This run uses the ASAP7 PDK with modified .lib files. The gates' delay, capacitance and power values were changed, so the results differ from those of the original ASAP7. The other PDK files (.lef, .gds, wire RC) are unchanged.

**config.mk**
```make
export PLATFORM = asap7
export DESIGN_NAME = sr_cmd_seq
export DESIGN_NICKNAME = d
export VERILOG_FILES = /design/src/rtl/sr_cmd_seq.sv
export SDC_FILE = /design/constraint.sdc
export NUM_CORES = 1
export LEC_CHECK = 0
export BC_NLDM_LIB_FILES = /design/modified/asap7sc7p5t_AO_RVT_FF_nldm_211120.lib /design/modified/asap7sc7p5t_INVBUF_RVT_FF_nldm_220122.lib /design/modified/asap7sc7p5t_OA_RVT_FF_nldm_211120.lib /design/modified/asap7sc7p5t_SIMPLE_RVT_FF_nldm_211120.lib /design/modified/asap7sc7p5t_SEQ_RVT_FF_nldm_220123.lib
export BUFFER_PORTS_ARGS = -buffer_cell BUFx3_ASAP7_75t_R
export CAP_MARGIN = 10
export CORE_MARGIN = 2
export CORE_UTILIZATION = 45
export CORNER = BC
export DETAILED_ROUTE_END_ITERATION = 12
export SYNTH_ARGS = -nofsm -noshare
export SYNTH_HDL_FRONTEND = slang
export SYNTH_SLANG_ARGS = --single-unit
```
**constraint.sdc**
```tcl
# times in ps, capacitances in fF
create_clock -name CLK -period 385 [get_ports CLK]
set_input_delay 77 -clock CLK [delete_from_list [all_inputs] [get_ports CLK]]
set_output_delay 77 -clock CLK [all_outputs]
set_load 5 [all_outputs]
```
**src/rtl/sr_cmd_seq.sv**
```systemverilog
`default_nettype none
// ============================================================================
//  Module   : sr_cmd_seq
//  Purpose  : Command sequencer producing the S/R drive for a downstream SR
//             flip-flop. Commands (hold/reset/set/toggle) enter through a
//             valid/ready FIFO and each is played out for HOLD+1 cycles,
//             followed by a one-cycle S=R=0 guard gap.
//  Options  : SR_CMD_TOGGLE_EN - when defined, CMD=11 drives the direction
//             opposite to Q_FB; when undefined, CMD=11 behaves as hold and
//             raises the sticky ERR flag.
//  Revision : 1.0 - initial release
// ============================================================================
module sr_cmd_seq #(
    parameter int DEPTH  = 4,
    parameter int HOLD_W = 4
) (
    input  logic              CLK,
    input  logic              RSTn,
    input  logic              CMD_VALID,
    output logic              CMD_READY,
    input  logic [1:0]        CMD,
    input  logic [HOLD_W-1:0] HOLD,
    input  logic              Q_FB,
    output logic              S,
    output logic              R,
    output logic              BUSY,
    output logic              ERR
);

    localparam int              c_AW        = (DEPTH > 1) ? $clog2(DEPTH) : 1;
    localparam int              c_CW        = c_AW + 1;
    localparam logic [c_CW-1:0] c_DEPTH_CNT = c_CW'(DEPTH);

    localparam logic [1:0] c_IDLE  = 2'd0;
    localparam logic [1:0] c_DRIVE = 2'd1;
    localparam logic [1:0] c_GAP   = 2'd2;

    localparam logic [1:0] c_CMD_RESET  = 2'b01;
    localparam logic [1:0] c_CMD_SET    = 2'b10;
    localparam logic [1:0] c_CMD_TOGGLE = 2'b11;

    // FIFO storage: each entry is {CMD, HOLD}
    logic [HOLD_W+1:0] r_mem [DEPTH];
    logic [c_AW-1:0]   r_wr_ptr;
    logic [c_AW-1:0]   r_rd_ptr;
    logic [c_CW-1:0]   r_count;

    logic [1:0]        r_state;
    logic [1:0]        w_state_nxt;
    logic              r_s;
    logic              r_r;
    logic              w_s_nxt;
    logic              w_r_nxt;
    logic [HOLD_W-1:0] r_hcnt;
    logic [HOLD_W-1:0] w_hcnt_nxt;
    logic              r_err;
    logic              w_err_nxt;

    logic              w_push;
    logic              w_pop;
    logic              w_empty;
    logic [HOLD_W+1:0] w_head;
    logic [1:0]        w_head_cmd;
    logic [HOLD_W-1:0] w_head_hold;

    // Ready depends only on the registered count, so a same-cycle pop never
    // opens the door for an extra push.
    assign CMD_READY   = (r_count < c_DEPTH_CNT);
    assign w_push      = CMD_VALID & CMD_READY;
    assign w_empty     = (r_count == '0);
    assign w_head      = r_mem[r_rd_ptr];
    assign w_head_cmd  = w_head[HOLD_W+1:HOLD_W];
    assign w_head_hold = w_head[HOLD_W-1:0];

    assign S    = r_s;
    assign R    = r_r;
    assign ERR  = r_err;
    assign BUSY = (r_state != c_IDLE) | ~w_empty;

`ifndef SR_CMD_TOGGLE_EN
    // Feedback is only meaningful for toggle commands, which are disabled here.
    logic w_qfb_unused;
    assign w_qfb_unused = Q_FB;
`endif

    // Next-state, drive decode and pop request
    always_comb begin
        w_state_nxt = r_state;
        w_s_nxt     = r_s;
        w_r_nxt     = r_r;
        w_hcnt_nxt  = r_hcnt;
        w_err_nxt   = r_err;
        w_pop       = 1'b0;
        case (r_state)
            c_IDLE, c_GAP: begin
                w_s_nxt = 1'b0;
                w_r_nxt = 1'b0;
                if (!w_empty) begin
                    w_pop       = 1'b1;
                    w_hcnt_nxt  = w_head_hold;
                    w_state_nxt = c_DRIVE;
                    case (w_head_cmd)
                        c_CMD_RESET: w_r_nxt = 1'b1;
                        c_CMD_SET:   w_s_nxt = 1'b1;
                        c_CMD_TOGGLE: begin
`ifdef SR_CMD_TOGGLE_EN
                            // Drive away from the current flop state; Q_FB is
                            // only looked at here, at the pop edge.
                            w_s_nxt = ~Q_FB;
                            w_r_nxt = Q_FB;
`else
                            w_err_nxt = 1'b1;
`endif
                        end
                        default: ;
                    endcase
                end else begin
                    w_state_nxt = c_IDLE;
                end
            end
            c_DRIVE: begin
                if (r_hcnt != '0) begin
                    w_hcnt_nxt = r_hcnt - 1'b1;
                end else begin
                    w_s_nxt     = 1'b0;
                    w_r_nxt     = 1'b0;
                    w_state_nxt = c_GAP;
                end
            end
            default: begin
                w_state_nxt = c_IDLE;
                w_s_nxt     = 1'b0;
                w_r_nxt     = 1'b0;
            end
        endcase
    end

    // FSM, drive outputs, hold counter and sticky error register
    always_ff @(posedge CLK) begin
        if (!RSTn) begin
            r_state <= c_IDLE;
            r_s     <= 1'b0;
            r_r     <= 1'b0;
            r_hcnt  <= '0;
            r_err   <= 1'b0;
        end else begin
            r_state <= w_state_nxt;
            r_s     <= w_s_nxt;
            r_r     <= w_r_nxt;
            r_hcnt  <= w_hcnt_nxt;
            r_err   <= w_err_nxt;
        end
    end

    // FIFO pointers and occupancy; pointers wrap naturally at DEPTH
    always_ff @(posedge CLK) begin
        if (!RSTn) begin
            r_wr_ptr <= '0;
            r_rd_ptr <= '0;
            r_count  <= '0;
        end else begin
            if (w_push) r_wr_ptr <= r_wr_ptr + 1'b1;
            if (w_pop)  r_rd_ptr <= r_rd_ptr + 1'b1;
            case ({w_push, w_pop})
                2'b10:   r_count <= r_count + 1'b1;
                2'b01:   r_count <= r_count - 1'b1;
                default: ;
            endcase
        end
    end

    // FIFO storage write; contents need no reset since the count is flushed
    always_ff @(posedge CLK) begin
        if (w_push) r_mem[r_wr_ptr] <= {CMD, HOLD};
    end

endmodule
`default_nettype wire

```
**asap7_excerpts/config.mk**
```make
# Excerpt of asap7/config.mk
# A value set with ?= is a default, which the design's own settings replace.
export DONT_USE_CELLS          = *x1p*_ASAP7* *xp*_ASAP7*
export DONT_USE_CELLS          += SDF* ICG*
export IO_PLACER_H             ?= M4
export IO_PLACER_V             ?= M5
export MIN_ROUTING_LAYER       ?= M2
export MIN_CLK_ROUTING_LAYER   ?= M4
export MAX_ROUTING_LAYER       ?= M7
```
**asap7_excerpts/tech.lef**
```lef
# Excerpt of asap7/lef/asap7_tech_1x_201209.lef
LAYER M1
  TYPE ROUTING ;
  DIRECTION VERTICAL ;
  PITCH 0.036 ;
  WIDTH 0.018 ;
END M1
LAYER M2
  TYPE ROUTING ;
  DIRECTION HORIZONTAL ;
  WIDTH 0.018 ;
  PITCH 0.045 0.036 ;
END M2
LAYER M3
  TYPE ROUTING ;
  DIRECTION VERTICAL ;
  PITCH 0.036 ;
  WIDTH 0.018 ;
END M3
LAYER M4
  TYPE ROUTING ;
  DIRECTION HORIZONTAL ;
  PITCH 0.048 ;
  WIDTH 0.024 ;
END M4
LAYER M5
  TYPE ROUTING ;
  DIRECTION VERTICAL ;
  PITCH 0.048 ;
  WIDTH 0.024 ;
END M5
LAYER M6
  TYPE ROUTING ;
  DIRECTION HORIZONTAL ;
  PITCH 0.064 ;
  WIDTH 0.032 ;
END M6
LAYER M7
  TYPE ROUTING ;
  DIRECTION VERTICAL ;
  PITCH 0.064 ;
  WIDTH 0.032 ;
  TYPE ROUTING ;
  DIRECTION VERTICAL ;
END M7
# Excerpt of asap7/lef/asap7sc7p5t_28_R_1x_220121a.lef
SITE asap7sc7p5t
  CLASS CORE ;
  SIZE 0.054 BY 0.270 ;
END asap7sc7p5t
```
**asap7_excerpts/setRC.tcl**
```tcl
# Excerpt of asap7/setRC.tcl
# kohm/um and fF/um, for estimates until the routed wires are extracted.
set_layer_rc -layer M2 -resistance 4.62311E-02 -capacitance 1.84542E-01
set_layer_rc -layer M3 -resistance 3.63251E-02 -capacitance 1.53955E-01
set_layer_rc -layer M4 -resistance 2.03083E-02 -capacitance 1.89434E-01
set_layer_rc -layer M5 -resistance 1.93005E-02 -capacitance 1.71593E-01
set_layer_rc -layer M6 -resistance 1.18619E-02 -capacitance 1.76146E-01
set_layer_rc -layer M7 -resistance 1.25311E-02 -capacitance 1.47030E-01
set_wire_rc -signal -resistance 3.23151E-02 -capacitance 1.73323E-01
set_wire_rc -clock -resistance 5.13971E-02 -capacitance 1.44549E-01
```
**asap7_excerpts/modified/cells.lib**
```liberty
/* modified .lib: these are not the original PDK's values */
/* An excerpt, not the whole library; the values are the modified ones that the flow read. Cells:
   for some kinds of gate, the type with the most total area after synthesis of run 1. Some cells of
   the worst setup path after layout of run 1 are included. Delay tables are given for some arcs of
   that path, cut to the rows and columns near its slews and loads. Further tables are examples,
   with their first few index points only. All files have the units and conditions of the first.
   Everything else is left out. */
/* /design/modified/asap7sc7p5t_AO_RVT_FF_nldm_211120.lib (modified) */
library (asap7sc7p5t_AO_RVT_FF_nldm_211120) {
  delay_model : table_lookup;
  capacitive_load_unit (1,ff);
  leakage_power_unit : "1pW";
  time_unit : "1ps";
  voltage_unit : "1V";
  input_threshold_pct_fall : 50;
  input_threshold_pct_rise : 50;
  nom_voltage : 0.77;
  output_threshold_pct_fall : 50;
  output_threshold_pct_rise : 50;
  slew_lower_threshold_pct_fall : 10;
  slew_lower_threshold_pct_rise : 10;
  slew_upper_threshold_pct_fall : 90;
  slew_upper_threshold_pct_rise : 90;
  lu_table_template (delay_template_7x7_x1) {
    variable_1 : input_net_transition;
    variable_2 : total_output_net_capacitance;
  }
  power_lut_template (power_template_7x7_x1) {
    variable_1 : input_transition_time;
    variable_2 : total_output_net_capacitance;
  }
  cell (AO21x1_ASAP7_75t_R) {
    area : 0.08748;
    leakage_power () {
      value : 72.1733;
    }
    pin (Y) {
      direction : output;
      function : "(A1 * A2) + (B)";
      timing () {
        related_pin : "A1";
        timing_sense : positive_unate;
        timing_type : combinational;
        cell_rise (delay_template_7x7_x1) {
          index_1 ("5, 10");
          index_2 ("0.72, 1.44");
          values ( \
            "20.7963, 24.6328", \
            "22.2771, 26.1198" \
          );
        }
      }
      internal_power () {
        related_pin : "B";
        when : "(!A1 * !A2)";
        rise_power (power_template_7x7_x1) {
          index_1 ("5, 10");
          index_2 ("0.72, 1.44");
          values ( \
            "0.165669, 0.173463", \
            "0.157714, 0.164127" \
          );
        }
      }
    }
    pin (A1) {
      direction : input;
      capacitance : 0.874211;
      rise_capacitance : 0.874211;
      fall_capacitance : 0.862352;
    }
    pin (A2) {
      direction : input;
      capacitance : 0.894184;
      rise_capacitance : 0.894184;
      fall_capacitance : 0.893941;
    }
    pin (B) {
      direction : input;
      capacitance : 0.894593;
      rise_capacitance : 0.883813;
      fall_capacitance : 0.894593;
    }
  }
}
/* /design/modified/asap7sc7p5t_INVBUF_RVT_FF_nldm_220122.lib (modified) */
library (asap7sc7p5t_INVBUF_RVT_FF_nldm_211120) {
  lu_table_template (delay_template_7x7_x1) {
    variable_1 : input_net_transition;
    variable_2 : total_output_net_capacitance;
  }
  cell (BUFx3_ASAP7_75t_R) {
    area : 0.08748;
    pin (Y) {
      direction : output;
      function : "A";
      timing () {
        related_pin : "A";
        timing_sense : positive_unate;
        timing_type : combinational;
        cell_rise (delay_template_7x7_x1) {
          index_1 ("20, 40, 80, 160");
          index_2 ("2.88, 5.76, 11.52");
          values ( \
            "27.2922, 31.8153, 40.0273", \
            "32.9605, 37.5344, 45.8904", \
            "40.3383, 45.0355, 53.4233", \
            "49.6124, 54.688, 63.0563" \
          );
        }
      }
    }
    pin (A) {
      direction : input;
      capacitance : 0.846086;
      rise_capacitance : 0.845907;
      fall_capacitance : 0.846086;
    }
  }
  cell (BUFx6f_ASAP7_75t_R) {
    area : 0.1458;
    leakage_power () {
      value : 268.758;
    }
    pin (Y) {
      direction : output;
      function : "A";
    }
    pin (A) {
      direction : input;
      capacitance : 1.62646;
      rise_capacitance : 1.62646;
      fall_capacitance : 1.62214;
    }
  }
  cell (INVx1_ASAP7_75t_R) {
    area : 0.04374;
    leakage_power () {
      value : 27.0714;
    }
    pin (Y) {
      direction : output;
      function : "!A";
      timing () {
        related_pin : "A";
        timing_sense : negative_unate;
        timing_type : combinational;
        cell_fall (delay_template_7x7_x1) {
          index_1 ("10, 20");
          index_2 ("0.72, 1.44");
          values ( \
            "10.8161, 14.5242", \
            "13.6178, 18.5932" \
          );
        }
      }
    }
    pin (A) {
      direction : input;
      capacitance : 0.629019;
      rise_capacitance : 0.628984;
      fall_capacitance : 0.629019;
    }
  }
}
/* /design/modified/asap7sc7p5t_OA_RVT_FF_nldm_211120.lib (modified) */
library (asap7sc7p5t_OA_RVT_FF_nldm_211120) {
  lu_table_template (delay_template_7x7_x1) {
    variable_1 : input_net_transition;
    variable_2 : total_output_net_capacitance;
  }
  cell (OA21x2_ASAP7_75t_R) {
    area : 0.10206;
    leakage_power () {
      value : 120.761;
    }
    pin (Y) {
      direction : output;
      function : "(A1 * B) + (A2 * B)";
      timing () {
        related_pin : "A1";
        timing_sense : positive_unate;
        timing_type : combinational;
        cell_rise (delay_template_7x7_x1) {
          index_1 ("5, 10, 20");
          index_2 ("1.44, 2.88");
          values ( \
            "27.6152, 32.0833", \
            "30.1956, 34.6647", \
            "35.1428, 39.5659" \
          );
        }
      }
    }
    pin (A1) {
      direction : input;
      capacitance : 0.655458;
      rise_capacitance : 0.646727;
      fall_capacitance : 0.655458;
    }
    pin (A2) {
      direction : input;
      capacitance : 0.687399;
      rise_capacitance : 0.687399;
      fall_capacitance : 0.687326;
    }
    pin (B) {
      direction : input;
      capacitance : 0.6745;
      rise_capacitance : 0.6745;
      fall_capacitance : 0.667007;
    }
  }
}
/* /design/modified/asap7sc7p5t_SIMPLE_RVT_FF_nldm_211120.lib (modified) */
library (asap7sc7p5t_SIMPLE_RVT_FF_nldm_250407) {
  lu_table_template (delay_template_7x7) {
    variable_1 : input_net_transition;
    variable_2 : total_output_net_capacitance;
  }
  power_lut_template (power_template_7x7) {
    variable_1 : input_transition_time;
    variable_2 : total_output_net_capacitance;
  }
  cell (AND2x2_ASAP7_75t_R) {
    area : 0.08748;
    cell_leakage_power : 72.1977;
    leakage_power () {
      value : 72.1977;
    }
    pin (Y) {
      direction : output;
      function : "(A * B)";
    }
    pin (A) {
      direction : input;
      capacitance : 0.695598;
      rise_capacitance : 0.695598;
      fall_capacitance : 0.68171;
    }
    pin (B) {
      direction : input;
      capacitance : 0.709724;
      rise_capacitance : 0.708651;
      fall_capacitance : 0.709724;
    }
  }
  cell (AND5x1_ASAP7_75t_R) {
    area : 0.11664;
    pin (Y) {
      direction : output;
      function : "(A * B * C * D * E)";
      timing () {
        related_pin : "C";
        timing_sense : positive_unate;
        timing_type : combinational;
        cell_rise (delay_template_7x7) {
          index_1 ("20, 40");
          index_2 ("5.76, 11.52, 23.04");
          values ( \
            "57.7724, 78.4595, 118.095", \
            "61.4816, 82.2387, 121.888" \
          );
        }
      }
    }
    pin (A) {
      direction : input;
      capacitance : 0.695911;
      rise_capacitance : 0.693614;
      fall_capacitance : 0.695911;
    }
    pin (B) {
      direction : input;
      capacitance : 0.640878;
      rise_capacitance : 0.640878;
      fall_capacitance : 0.628417;
    }
    pin (C) {
      direction : input;
      capacitance : 0.63914;
      rise_capacitance : 0.63914;
      fall_capacitance : 0.625568;
    }
    pin (D) {
      direction : input;
      capacitance : 0.638744;
      rise_capacitance : 0.638744;
      fall_capacitance : 0.624428;
    }
    pin (E) {
      direction : input;
      capacitance : 0.689298;
      rise_capacitance : 0.689298;
      fall_capacitance : 0.673913;
    }
  }
  cell (NAND2x1_ASAP7_75t_R) {
    area : 0.08748;
    cell_leakage_power : 76.6739;
    leakage_power () {
      value : 76.6739;
    }
    pin (Y) {
      direction : output;
      function : "(!A) + (!B)";
      timing () {
        related_pin : "A";
        timing_sense : negative_unate;
        timing_type : combinational;
        cell_rise (delay_template_7x7) {
          index_1 ("5, 10, 20");
          index_2 ("0.72, 1.44, 2.88");
          values ( \
            "10.3141, 12.9771, 18.1536", \
            "12.494, 15.1729, 20.3846", \
            "16.3514, 19.5389, 24.9561" \
          );
        }
      }
    }
    pin (A) {
      direction : input;
      capacitance : 1.42425;
      rise_capacitance : 1.42425;
      fall_capacitance : 1.37981;
    }
    pin (B) {
      direction : input;
      capacitance : 1.42633;
      rise_capacitance : 1.4242;
      fall_capacitance : 1.42633;
    }
  }
  cell (NOR2x1_ASAP7_75t_R) {
    area : 0.08748;
    cell_leakage_power : 44.9554;
    leakage_power () {
      value : 44.9554;
    }
    pin (Y) {
      direction : output;
      function : "(!A * !B)";
      timing () {
        related_pin : "A";
        timing_sense : negative_unate;
        timing_type : combinational;
        cell_rise (delay_template_7x7) {
          index_1 ("5, 10");
          index_2 ("0.72, 1.44");
          values ( \
            "10.6399, 13.6022", \
            "12.551, 15.6079" \
          );
        }
      }
      internal_power () {
        related_pin : "B";
        rise_power (power_template_7x7) {
          index_1 ("5, 10");
          index_2 ("0.72, 1.44");
          values ( \
            "0.571121, 0.58432", \
            "0.556447, 0.567393" \
          );
        }
      }
    }
    pin (A) {
      direction : input;
      capacitance : 1.00228;
      rise_capacitance : 0.96853;
      fall_capacitance : 1.00228;
    }
    pin (B) {
      direction : input;
      capacitance : 1.01585;
      rise_capacitance : 1.01585;
      fall_capacitance : 1.01405;
    }
  }
  cell (OR2x2_ASAP7_75t_R) {
    area : 0.08748;
    cell_leakage_power : 136.703;
    leakage_power () {
      value : 136.703;
    }
    pin (Y) {
      direction : output;
      function : "(A) + (B)";
      timing () {
        related_pin : "A";
        timing_sense : positive_unate;
        timing_type : combinational;
        cell_rise (delay_template_7x7) {
          index_1 ("5, 10, 20");
          index_2 ("1.44, 2.88");
          values ( \
            "27.9961, 32.6124", \
            "31.055, 35.6595", \
            "36.8204, 41.4246" \
          );
        }
      }
    }
    pin (A) {
      direction : input;
      capacitance : 0.528189;
      rise_capacitance : 0.51659;
      fall_capacitance : 0.528189;
    }
    pin (B) {
      direction : input;
      capacitance : 0.526279;
      rise_capacitance : 0.526279;
      fall_capacitance : 0.525753;
    }
  }
  cell (XNOR2x2_ASAP7_75t_R) {
    area : 0.16038;
    cell_leakage_power : 143.559;
    leakage_power () {
      value : 143.559;
    }
    pin (Y) {
      direction : output;
      function : "(A * B) + (!A * !B)";
      timing () {
        related_pin : "A";
        timing_sense : non_unate;
        timing_type : combinational;
        cell_rise (delay_template_7x7) {
          index_1 ("5, 10");
          index_2 ("1.44, 2.88, 5.76");
          values ( \
            "39.3971, 43.7051, 51.4396", \
            "41.5923, 45.9106, 53.6374" \
          );
        }
      }
    }
    pin (A) {
      direction : input;
      capacitance : 1.07142;
      rise_capacitance : 1.06507;
      fall_capacitance : 1.07142;
    }
    pin (B) {
      direction : input;
      capacitance : 1.0042;
      rise_capacitance : 1.0042;
      fall_capacitance : 0.909035;
    }
  }
}
/* /design/modified/asap7sc7p5t_SEQ_RVT_FF_nldm_220123.lib (modified) */
library (asap7sc7p5t_SEQ_RVT_FF_nldm_220123) {
  lu_table_template (delay_template_7x7) {
    variable_1 : input_net_transition;
    variable_2 : total_output_net_capacitance;
  }
  power_lut_template (passive_power_template_7x1) {
    variable_1 : input_transition_time;
  }
  cell (DFFHQNx1_ASAP7_75t_R) {
    area : 0.2916;
    leakage_power () {
      value : 146.177;
    }
    pin (QN) {
      direction : output;
      function : "IQN";
      timing () {
        related_pin : "CLK";
        timing_sense : non_unate;
        timing_type : rising_edge;
        cell_rise (delay_template_7x7) {
          index_1 ("20, 40, 80");
          index_2 ("2.88, 5.76, 11.52");
          values ( \
            "81.6737, 97.6304, 125.555", \
            "88.1662, 104.121, 132.045", \
            "96.6096, 112.567, 140.473" \
          );
        }
      }
    }
    pin (CLK) {
      direction : input;
      capacitance : 0.678613;
      rise_capacitance : 0.672684;
      fall_capacitance : 0.678613;
      internal_power () {
        when : "(!D * !QN)";
        fall_power (passive_power_template_7x1) {
          index_1 ("5, 10, 20");
          values ( \
            "0.569352, 0.564756, 0.560666" \
          );
        }
      }
    }
    pin (D) {
      direction : input;
      capacitance : 0.807755;
      rise_capacitance : 0.807755;
      fall_capacitance : 0.805033;
    }
    ff (IQN,IQNN) {
      clocked_on : "CLK";
      next_state : "!D";
    }
  }
}
```
The following results are with the modified .lib, not the original.
== Cells and area after synthesis of run 1, for the excerpt's cell types ==
{| class="wikitable"
|+ Instances and area
! cell type !! count !! area (um^2)
|-
| DFFHQNx1 || 42 || 12.247
|-
| AO21x1 || 21 || 1.837
|-
| NOR2x1 || 21 || 1.837
|-
| OA21x2 || 15 || 1.531
|-
| NAND2x1 || 17 || 1.487
|-
| AND2x2 || 12 || 1.050
|-
| INVx1 || 20 || 0.875
|-
| XNOR2x2 || 4 || 0.642
|-
| BUFx6f || 4 || 0.583
|-
| OR2x2 || 3 || 0.262
|-
| AND5x1 || 1 || 0.117
|-
| BUFx3 || 1 || 0.087
|-
| types not in the excerpt (25) || 54 || 6.386
|-
| all cells || 215 || 28.941
|}

== Cell delays on the worst setup path of the routed design of run 1 ==
With extracted wires. A load is pins plus wire; the timer also models wire resistance, so a delay can differ from the table's value at that load.

* Path type: flip-flop to output port
* Clock arrival at the launching flip-flop: 71.7 ps

{| class="wikitable"
|+ Arc by arc
! cell type !! timing arc !! edge in and out !! wire delay to the input (ps) !! input transition (ps) !! fanout !! load capacitance (fF) !! cell delay (ps) !! arrival at the output (ps)
|-
| DFFHQNx1 || CLK -> QN || rise -> rise || 0.0 || 55.9 || 2 || 3.58 || 95.2 || 166.9
|-
| BUFx3 || A -> Y || rise -> rise || 0.4 || 53.3 || 7 || 8.40 || 43.3 || 210.7
|-
| AND5x1 || C -> Y || rise -> rise || 0.8 || 33.7 || 1 || 0.66 || 42.0 || 253.5
|-
| INVx1 || A -> Y || rise -> fall || 0.0 || 16.9 || 1 || 1.01 || 14.6 || 268.1
|-
| BUFx3 || A -> Y || fall -> fall || 0.1 || 17.1 || 1 || 5.19 || 30.5 || 298.6
|}

* Arrival time: 299.3 ps
* Required time: 308.0 ps
* Setup slack: 8.7 ps

The following results are with the modified .lib, not the original.
==> flow_metrics.env, run 1 <==
export IMPL_status="complete, no violations"
export IMPL_route_m3_wl_um=234
export IMPL_drc=0
export IMPL_grt_pass1_wl_um=796
export IMPL_area_growth_pct=9.72
export IMPL_vias=1808
export IMPL_finalMaxSlewViolations=0
export IMPL_path_max_fanout=7
export IMPL_initial_core_util_pct=46.6
export IMPL_synth_ff_type="DFFHQNx1"
export IMPL_path_clk_slew_ps=62
export IMPL_end_kind="output pin"
export IMPL_wl_m2_um=209
export IMPL_synth_seq_cells=42
export IMPL_fin_crit_sh_pct=97.7
export IMPL_syn_instance_count=215
export IMPL_synth_cell_types=37
export IMPL_dieArea_sq_um=144
export IMPL_clock_sinks=42
export IMPL_htreeDepth=2
export IMPL_io_pins=15
export IMPL_ir_drop_mv=3.65
export IMPL_syn_area_per_cell_sq_um=0.135
export IMPL_grt_pass1_vias=1729
export IMPL_grt_setup_unrepaired="no"
export IMPL_ant_nets=0
export IMPL_maxSlewHeadroom_pct=58.9
export IMPL_cts_hold_buf=0
export IMPL_skew_ps=8.85
export IMPL_viasPerCell=6.32
export IMPL_gr_total_overflow=0
export IMPL_drt_first_pass_iters=3
export IMPL_cts_max_path_buffers=2
export IMPL_max_stage_delay_ps=95
export IMPL_wl_per_cell_um=1.71
export IMPL_synth_area_leaders="DFFHQNx1, AO21x1, NOR2x1"
export IMPL_cts_tree="done"
export IMPL_drv_cap=0
export IMPL_yosys_top_cells_count="DFFHQNx1, AO21x1, NOR2x1"
export IMPL_layout_min_cycle_time_ps=376
export IMPL_worst_pin_slew_ps=132
export IMPL_syn_area_sq_um=28.9
export IMPL_cts_setup_buffers=0
export IMPL_fillerInstances=314
export IMPL_synthArstFlopShare_pct=0
export IMPL_routed_top_layer="M5"
export IMPL_portBuffers=13
export IMPL_finalWirelength_um=489
export IMPL_routabilityCongestion=0.550
export IMPL_worstSetupPathType="flip-flop to output pin"
export IMPL_cp_arrival_ps=299
export IMPL_grt_max_degree=21
export IMPL_die_h_um=12.0
export IMPL_crit_required_ps=308
export IMPL_yosys_area_top_type="DFFHQNx1"
export IMPL_crit_slowest_cell="DFFHQNx1"
export IMPL_syn_nets=225
export IMPL_grt_usage_pct=4.14
export IMPL_hpwlAfterDp_um=370
export IMPL_ys_warn_count=1
export IMPL_synth_seq_area_share_pct=42.3
export IMPL_cpMostUsedCell="BUFx3"
export IMPL_drive_above_1_share_pct=36.0
export IMPL_p_per_area_nw_per_um2=21900
export IMPL_hold_violations=0
export IMPL_synth_top_cell_area_share_pct=42.3
export IMPL_clk_latency_ps=75
export IMPL_whs_ps=18.8
export IMPL_cts_buffers=5
export IMPL_nNetsFinal=237
export IMPL_cts_root_buffer="BUFx2"
export IMPL_yosysMostFrequentCell="DFFHQNx1"
export IMPL_coreArea_sq_um=62.2
export IMPL_cts_resized=0
export IMPL_leakage_nw=18.8
export IMPL_drt_iter0_drc=57
export IMPL_route_m4_wl_um=28
export IMPL_row_count=29
export IMPL_final_setup_viol_count=0
export IMPL_setup_worst_path_start_class="flip-flop"
export IMPL_tns_ps=0
export IMPL_min_path_type="primary input to flip-flop"
export IMPL_max_freq_mhz=2660
export IMPL_antenna_cells=0
export IMPL_path_cells="BUFx3 > AND5x1 > INVx1 > BUFx3"
export IMPL_die_width_um=12.0
[area by class of cell]
| type | instances | area [sq um] | area share (%) |
|---|---|---|---|
| multi-input combinational | 139 | 14.4 | 45.3 |
| sequential | 42 | 12.2 | 38.6 |
| tap | 58 | 1.69 | 5.33 |
| timing repair buffer | 16 | 1.40 | 4.41 |
| inverter | 23 | 1.17 | 3.67 |
| clock inverter | 3 | 0.510 | 1.61 |
| clock buffer | 5 | 0.365 | 1.15 |
[sequential cells by signal, indices dropped and copies added (netlist names), named ones only]
name      cells
r_count       3
r_wr_ptr      2
ERR           1
R             1
S             1
r_mem        24
r_rd_ptr      2
r_hcnt        4
r_state       2
[layer usage]
metal | global-route usage (%) | vias to the layer above
M6 | 0 | 0
M1 | - | 751
M3 | 8.29 | 73
M7 | 0 | -
M4 | 1.59 | 19
M2 | 8.81 | 965
M5 | 1.39 | 0
[critical path, delay by kind of cell, from the launching register on]
family	cells	cell delay, ps
and+or+nand+nor	1	42
DFF	1	95
buffers and inverters	3	88
[placed cells by master, fill, tap and decap left out, drive strengths merged]
master   netlist  layout
AND2          12      12
AO33           1       1
XOR2           1       1
OA21          15      15
AO22           1       1
OA31           1       1
OAI22          2       2
XNOR2          4       4
OR2            3       3
DFFHQN        42      42
AO21          21      21
AND4           7       7
OA211          9       9
OA222          1       1
AO32           2       2
BUF           11      21
CKINVDC        0       1
NAND2         18      18
AOI22          1       1
AOI21          5       5
AO222          2       2
INV           23      25
AND3           6       6
AND5           1       1
NOR2          22      22
OR3            3       3
NOR3           1       1
[path summary, 6_finish.rpt]
path                                         startpoint                       to  slack (ps)  depth (start not counted)
worst min register to register   r_hcnt[3]$_SDFFE_PN0P_  r_state[1]$_SDFFE_PN0P_          80                          1
worst max register to register                flip-flop           S$_SDFFE_PN0P_          47                          3
worst max-delay path            r_state[0]$_SDFFE_PN0P_                     BUSY           9                          4
worst min-delay path                             CMD[1]    r_mem[2][5]$_DFFE_PP_          19                          2
[report_power, final]
part | switching, mW | total, mW | internal (mW)
Sequential | 0.0533 | 0.252 | 0.199
Clock | 0.0742 | 0.100 | 0.0258
Combinational | 0.154 | 0.342 | 0.188
Total | 0.281 | 0.694 | 0.413
[through the flow]
stage / cell area, sq um / total power [mW] / cells / setup slack, ps / util [%]
floorplan: 28.9 / 0.568 / 215 / 61.3 / -
global placement: 30.9 / 0.593 / 278 / 49.1 / 49.7
detailed placement: 30.9 / 0.597 / 278 / 47.1 / 49.7
CTS: 31.8 / 0.697 / 286 / 7.69 / 51.1
global route: 31.8 / 0.717 / 286 / 1.40 / 51.1
finish: 31.8 / 0.694 / 286 / 8.67 / 51.1
[kinds of logic after synthesis]
family	count (synthesis)	synth area share (%)
xor gates and xnor gates	5	2.77
and+or+nand+nor	73	23.8
AOI/OAI and AO/OA	61	23.1
DFF	42	42.3
buffers and inverters	34	8.01
No activity file was read; power rests on OpenSTA's default activity.
==> run 2: changes to the inputs <==
ABC_AREA = 1   (was default)
TNS_END_PERCENT = 10   (was default)
The following results are with the modified .lib, not the original.
==> run 2 against run 1 <==
Die area grew 0.60%; total power grew 13%; critical path depth shrank 1; global-route usage shrank 0.084 points; core utilization grew 1.6 points; register-to-register slack gained 16 ps; highest routed layer unchanged.
==> flow_metrics.env, run 2 <==
export IMPL_gr_total_overflow=0
export IMPL_final_cell_mix="NOR2x1, DFFHQNx1, AO21x1"
export IMPL_drt_first_pass_iters=3
export IMPL_cts_root_buffer="BUFx2"
export IMPL_synth_area_leaders="DFFHQNx1, NOR2x1, AO21x1"
export IMPL_finalNonFillerCells=307
export IMPL_synthArstFlopShare_pct=0
export IMPL_grt_usage_pct=4.05
export IMPL_yosys_top_cells_count="NOR2x1, DFFHQNx1, AO21x1"
export IMPL_syn_instance_count=228
export IMPL_regToRegStartpoint="r_state[0]$_SDFFE_PN0P_"
export IMPL_rr_endpoint="r_hcnt[0]$_SDFFE_PN0P_"
export IMPL_grt_pass1_vias=1671
export IMPL_fin_area_sq_um=33.0
export IMPL_crit_required_ps=308
export IMPL_worstSetupPathType="flip-flop to output pin"
export IMPL_synth_seq_cells=42
export IMPL_cts_hold_buf=0
export IMPL_path_clk_slew_ps=58
export IMPL_hpwlAfterDp_um=352
export IMPL_clock_sinks=42
export IMPL_min_from="RSTn"
export IMPL_syn_area_per_cell_sq_um=0.128
export IMPL_row_count=29
export IMPL_end_kind="output pin"
export IMPL_cts_setup_buffers=0
export IMPL_grt_setup_unrepaired="no"
export IMPL_synth_seq_area_share_pct=41.9
export IMPL_skew_ps=8.90
export IMPL_multi_input_area_sq_um=15.3
export IMPL_antenna_cells=0
export IMPL_area_growth_pct=12.8
export IMPL_route_m3_wl_um=217
export IMPL_yosys_area_top_type="DFFHQNx1"
export IMPL_leakage_nw=18.2
export IMPL_hold_violations=0
export IMPL_vias=1818
export IMPL_layout_commonest_cell="NOR2x1"
export IMPL_cp_arrival_ps=281
export IMPL_routabilityCongestion=0.541
export IMPL_layout_min_cycle_time_ps=358
export IMPL_initial_core_util_pct=46.7
export IMPL_syn_nets=238
export IMPL_synth_ff_type="DFFHQNx1"
export IMPL_wl_m2_um=211
export IMPL_cts_max_path_buffers=2
export IMPL_finalMaxSlewViolations=0
export IMPL_ir_drop_mv=4.11
export IMPL_ant_nets=0
export IMPL_cp_num_buf_inv=1
export IMPL_fin_crit_sh_pct=93.0
export IMPL_dieArea_sq_um=145
export IMPL_status="complete, no violations"
export IMPL_coreArea_sq_um=62.6
export IMPL_path_max_fanout=6
export IMPL_synth_cell_types=26
export IMPL_holdPathEnd="r_rd_ptr[0]$_SDFFE_PN0P_"
export IMPL_ys_warn_count=1
export IMPL_maxSlewHeadroom_pct=61.2
export IMPL_final_setup_viol_count=0
export IMPL_nNetsFinal=258
export IMPL_cts_buffers=5
export IMPL_path_cells="AND3x1 > NAND3x1 > BUFx3"
export IMPL_worst_pin_slew_ps=124
export IMPL_r2r_slack_ps=63
export IMPL_grt_max_degree=14
export IMPL_wl_per_cell_um=1.51
export IMPL_synth_top_cell_area_share_pct=41.9
export IMPL_drive_above_1_share_pct=21.3
export IMPL_p_per_area_nw_per_um2=23900
export IMPL_clk_latency_ps=73
export IMPL_cts_resized=0
export IMPL_max_stage_delay_ps=110
export IMPL_yosysMostFrequentCell="NOR2x1"
export IMPL_portBuffers=13
export IMPL_cts_tree="done"
export IMPL_viasPerCell=5.92
export IMPL_placed_cells=299
export IMPL_finalWirelength_um=464
export IMPL_place_area_sq_um=32.1
export IMPL_setup_worst_path_start_class="flip-flop"
export IMPL_tns_ps=0
export IMPL_crit_slowest_cell="DFFHQNx1"
export IMPL_htreeDepth=2
export IMPL_max_freq_mhz=2790
export IMPL_hold_path_depth=2
export IMPL_drt_iter0_drc=23
export IMPL_syn_area_sq_um=29.2
export IMPL_seqCellArea_sq_um=12.2
export IMPL_largestRegisters="r_mem (24), r_hcnt (4), r_count (3)"
export IMPL_largest_register_ffs=24
export IMPL_die_width_um=12.1
export IMPL_fillerInstances=340
export IMPL_min_path_type="primary input to flip-flop"
export IMPL_largest_register="r_mem"
export IMPL_drv_cap=0
export IMPL_io_pins=15
export IMPL_grt_pass1_wl_um=779
export IMPL_crit_family="flip-flops"
export IMPL_rr_worst_depth=6
export IMPL_route_m4_wl_um=23
export IMPL_die_h_um=12.1
export IMPL_drc=0
==> run 2: cell type report <==
type	count	share of cell area (%)
clock inverters	2	1.19
well taps	58	5.13
flip-flops and latches	42	37.2
clock buffers	6	1.33
multi-input cells	157	46.4
inverters	22	3.45
repair buffers	20	5.31
==> run 2: kinds of logic after synthesis <==
logic type,synth area share [%]
AOI/OAI and AO/OA,22.1
xor gates and xnor gates,1.10
buffers and inverters,5.69
DFF,41.9
and+or+nand+nor,29.2
==> run 2: where the power goes <==
group,total (mW),internal [mW],switching [mW]
logic,0.435,0.195,0.241
clock network,0.0948,0.0252,0.0696
registers,0.258,0.203,0.0544
==> run 2: how the worst max path moves through the flow <==
stage	startpoint	end	slack [ps]	cells after the start
after floorplan	r_count[2]$_SDFFE_PN0P_	r_hcnt[0]$_SDFFE_PN0P_	23	6
after global placement	r_count[2]$_SDFFE_PN0P_	r_count[0]$_SDFFE_PN0P_	71	7
after detailed placement	r_count[2]$_SDFFE_PN0P_	r_count[0]$_SDFFE_PN0P_	70	7
after CTS	r_count[2]$_SDFFE_PN0P_	BUSY	26	3
after global routing	r_count[2]$_SDFFE_PN0P_	BUSY	16	3
final	r_count[2]$_SDFFE_PN0P_	BUSY	27	3
==> run 2: per-stage QoR <==
stage / hold WS (ps) / power (mW) / util [%] / worst slack, ps
after floorplan: 79.3 / 0.638 / - / 22.9
after global placement: 81.4 / 0.698 / 51.3 / 71.2
after detailed placement: 82.2 / 0.699 / 51.3 / 70.4
after CTS: 18.5 / 0.793 / 52.7 / 26.0
after global routing: 15.7 / 0.819 / 52.7 / 16.2
final: 19.2 / 0.788 / 52.7 / 27.1
==> run 2: routing by layer <==
| layer | global-route usage (%) | vias up | share of wire (%) |
|---|---|---|---|
| M4 | 1.48 | 13 | 5.0 |
| M2 | 9.25 | 968 | 45 |
| M3 | 7.74 | 52 | 47 |
| M6 | 0 | 0 | 0 |
| M7 | 0 | - | 0 |
| M5 | 1.19 | 0 | 2.4 |
| M1 | - | 785 | - |
==> run 3: changes to the inputs <==
clock period = 340 ps   (was 385 ps; I/O delays follow)
The following results are with the modified .lib, not the original.
==> run 3 against run 2 <==
Critical path depth increased by 5; sequential share of layout area decreased by 0.69 points; count of clock-buffer cells in the layout increased by 2; hold slack got worse by 4.6 ps; first-iteration DRC count increased by 65%; register-to-register slack got worse by 56 ps; sequential cell count unchanged; worst setup slack got worse by 20 ps; non-clock buffer count increased by 7; critical endpoint is now r_count[0]$_SDFFE_PN0P_; largest power group unchanged.
==> flow_metrics.env, run 3 (synthesis results as in run 2) <==
export IMPL_status="complete, no violations"
export IMPL_min_from="RSTn"
export IMPL_final_cell_mix="NOR2x1, DFFHQNx1, AO21x1"
export IMPL_rr_worst_depth=8
export IMPL_clk_latency_ps=71
export IMPL_max_stage_delay_ps=95
export IMPL_finalMaxSlewViolations=0
export IMPL_area_growth_pct=15.2
export IMPL_route_m3_wl_um=231
export IMPL_cts_root_buffer="BUFx2"
export IMPL_cpMostUsedCell="NAND2x1"
export IMPL_min_path_type="primary input to flip-flop"
export IMPL_grt_pass1_vias=1734
export IMPL_cts_hold_buf=0
export IMPL_hpwlAfterDp_um=360
export IMPL_drive_above_1_share_pct=24.6
export IMPL_worstSetupPathType="flip-flop to flip-flop"
export IMPL_nNetsFinal=265
export IMPL_antenna_cells=0
export IMPL_gr_total_overflow=0
export IMPL_regToRegStartpoint="r_count[2]$_SDFFE_PN0P_"
export IMPL_p_per_area_nw_per_um2=27400
export IMPL_ir_drop_mv=4.85
export IMPL_grt_pass1_wl_um=797
export IMPL_coreArea_sq_um=62.6
export IMPL_drc=0
export IMPL_layout_commonest_cell="NOR2x1"
export IMPL_drv_cap=0
export IMPL_route_m4_wl_um=22
export IMPL_die_h_um=12.1
export IMPL_finalWirelength_um=489
export IMPL_path_max_fanout=8
export IMPL_drt_iter0_drc=38
export IMPL_row_count=29
export IMPL_vias=1858
export IMPL_grt_usage_pct=4.19
export IMPL_cp_num_cells=8
export IMPL_dp_slack_ps=32.5
export IMPL_setup_worst_path_start_class="flip-flop"
export IMPL_hold_violations=0
export IMPL_viasPerCell=5.92
export IMPL_cts_tree="done"
export IMPL_crit_slowest_cell="DFFHQNx2"
export IMPL_drt_first_pass_iters=3
export IMPL_final_setup_viol_count=0
export IMPL_crit_required_ps=397
export IMPL_cp_num_buf_inv=3
export IMPL_max_freq_mhz=3010
export IMPL_seqCellArea_sq_um=12.3
export IMPL_end_kind="flip-flop"
export IMPL_fin_crit_sh_pct=97.9
export IMPL_clock_sinks=42
export IMPL_skew_ps=6.31
export IMPL_post_route_util_pct=53.8
export IMPL_largest_register="r_mem"
export IMPL_crit_path_start="r_count[2]$_SDFFE_PN0P_"
export IMPL_grt_max_degree=14
export IMPL_htreeDepth=2
export IMPL_multi_input_area_sq_um=15.4
export IMPL_leakage_nw=19.5
export IMPL_cts_buffers=5
export IMPL_initial_core_util_pct=46.7
export IMPL_place_area_sq_um=32.5
export IMPL_die_width_um=12.1
export IMPL_crit_family="flip-flops"
export IMPL_worst_pin_slew_ps=125
export IMPL_portBuffers=13
export IMPL_wl_per_cell_um=1.56
export IMPL_ant_nets=0
export IMPL_largestRegisters="r_mem (24), r_hcnt (4), r_count (3)"
export IMPL_fin_ws_ps=7.26
export IMPL_cp_arrival_ps=390
export IMPL_dieArea_sq_um=145
export IMPL_routabilityCongestion=0.533
export IMPL_layout_min_cycle_time_ps=333
export IMPL_hold_path_depth=2
export IMPL_io_pins=15
export IMPL_cts_max_path_buffers=2
export IMPL_fin_area_sq_um=33.7
export IMPL_maxSlewHeadroom_pct=61.1
export IMPL_fillerInstances=358
export IMPL_largest_register_ffs=24
export IMPL_wl_m2_um=222
export IMPL_total_power_mw=0.923
export IMPL_path_clk_slew_ps=53
export IMPL_path_cells="BUFx6f > BUFx3 > AND2x2 > INVx1 > NAND2x1 > NAND2x1 > XOR2x2 > NOR2x1"
==> run 3: changes by cell type in the layout (fill, tap and decap cells not counted), sizes merged <==
cell	previous run	this run
BUF	26	35
INV	23	22
CKINVDC	1	0
==> run 3: layout make-up <==
type                       instances  area share, %
multi-input combinational        157           45.8
sequential                        42           36.5
timing repair buffer              27           7.19
tap                               58           5.03
inverter                          22           3.38
clock buffer                       8           2.12
==> run 3: timing repair <==
action / CTS / global route
endpoints found under the setup margin: 1 / 1
gates resized for setup: 1 / 2
gates cloned: 0 / 0
setup buffers: 1 / 2
==> run 3: power breakdown <==
part	internal, mW	total (mW)	switching [mW]
logic	0.239	0.526	0.287
registers	0.230	0.283	0.0531
clock network	0.0393	0.114	0.0744
total	0.508	0.923	0.415
==> run 3: worst paths after layout <==
kind / end / slack, ps
worst min register to register: flip-flop / 85
worst max register to register: r_count[0]$_SDFFE_PN0P_ / 7
worst max-delay path: r_count[0]$_SDFFE_PN0P_ / 7
worst min-delay path: r_state[1]$_SDFFE_PN0P_ / 15
==> run 3: stage by stage <==
stage               cells  hold WS (ps)  setup TNS (ps)
global placement      303          81.2               0
floorplan             228          75.3               0
detailed placement    303          81.6               0
CTS                   312          12.4               0
global route          314          10.7          -0.923
finish                314          14.6               0
==> run 3: routing by layer <==
| layer | part of all wire (%) | up-vias | global-route usage (%) |
|---|---|---|---|
| M1 | - | 799 | - |
| M2 | 45 | 998 | 9.49 |
| M3 | 47 | 47 | 8.05 |
| M4 | 4.5 | 14 | 1.59 |
| M5 | 2.5 | 0 | 1.19 |
| M6 | 0 | 0 | 0 |
| M7 | 0 | - | 0 |
==> run 3: worst register-to-register path: cells and delay by family (launching register included) <==
family	cells	stage delay (ps)
XOR/XNOR	1	49
AND/OR/NAND/NOR	4	93
flip-flops	1	95
buffers and inverters	3	84
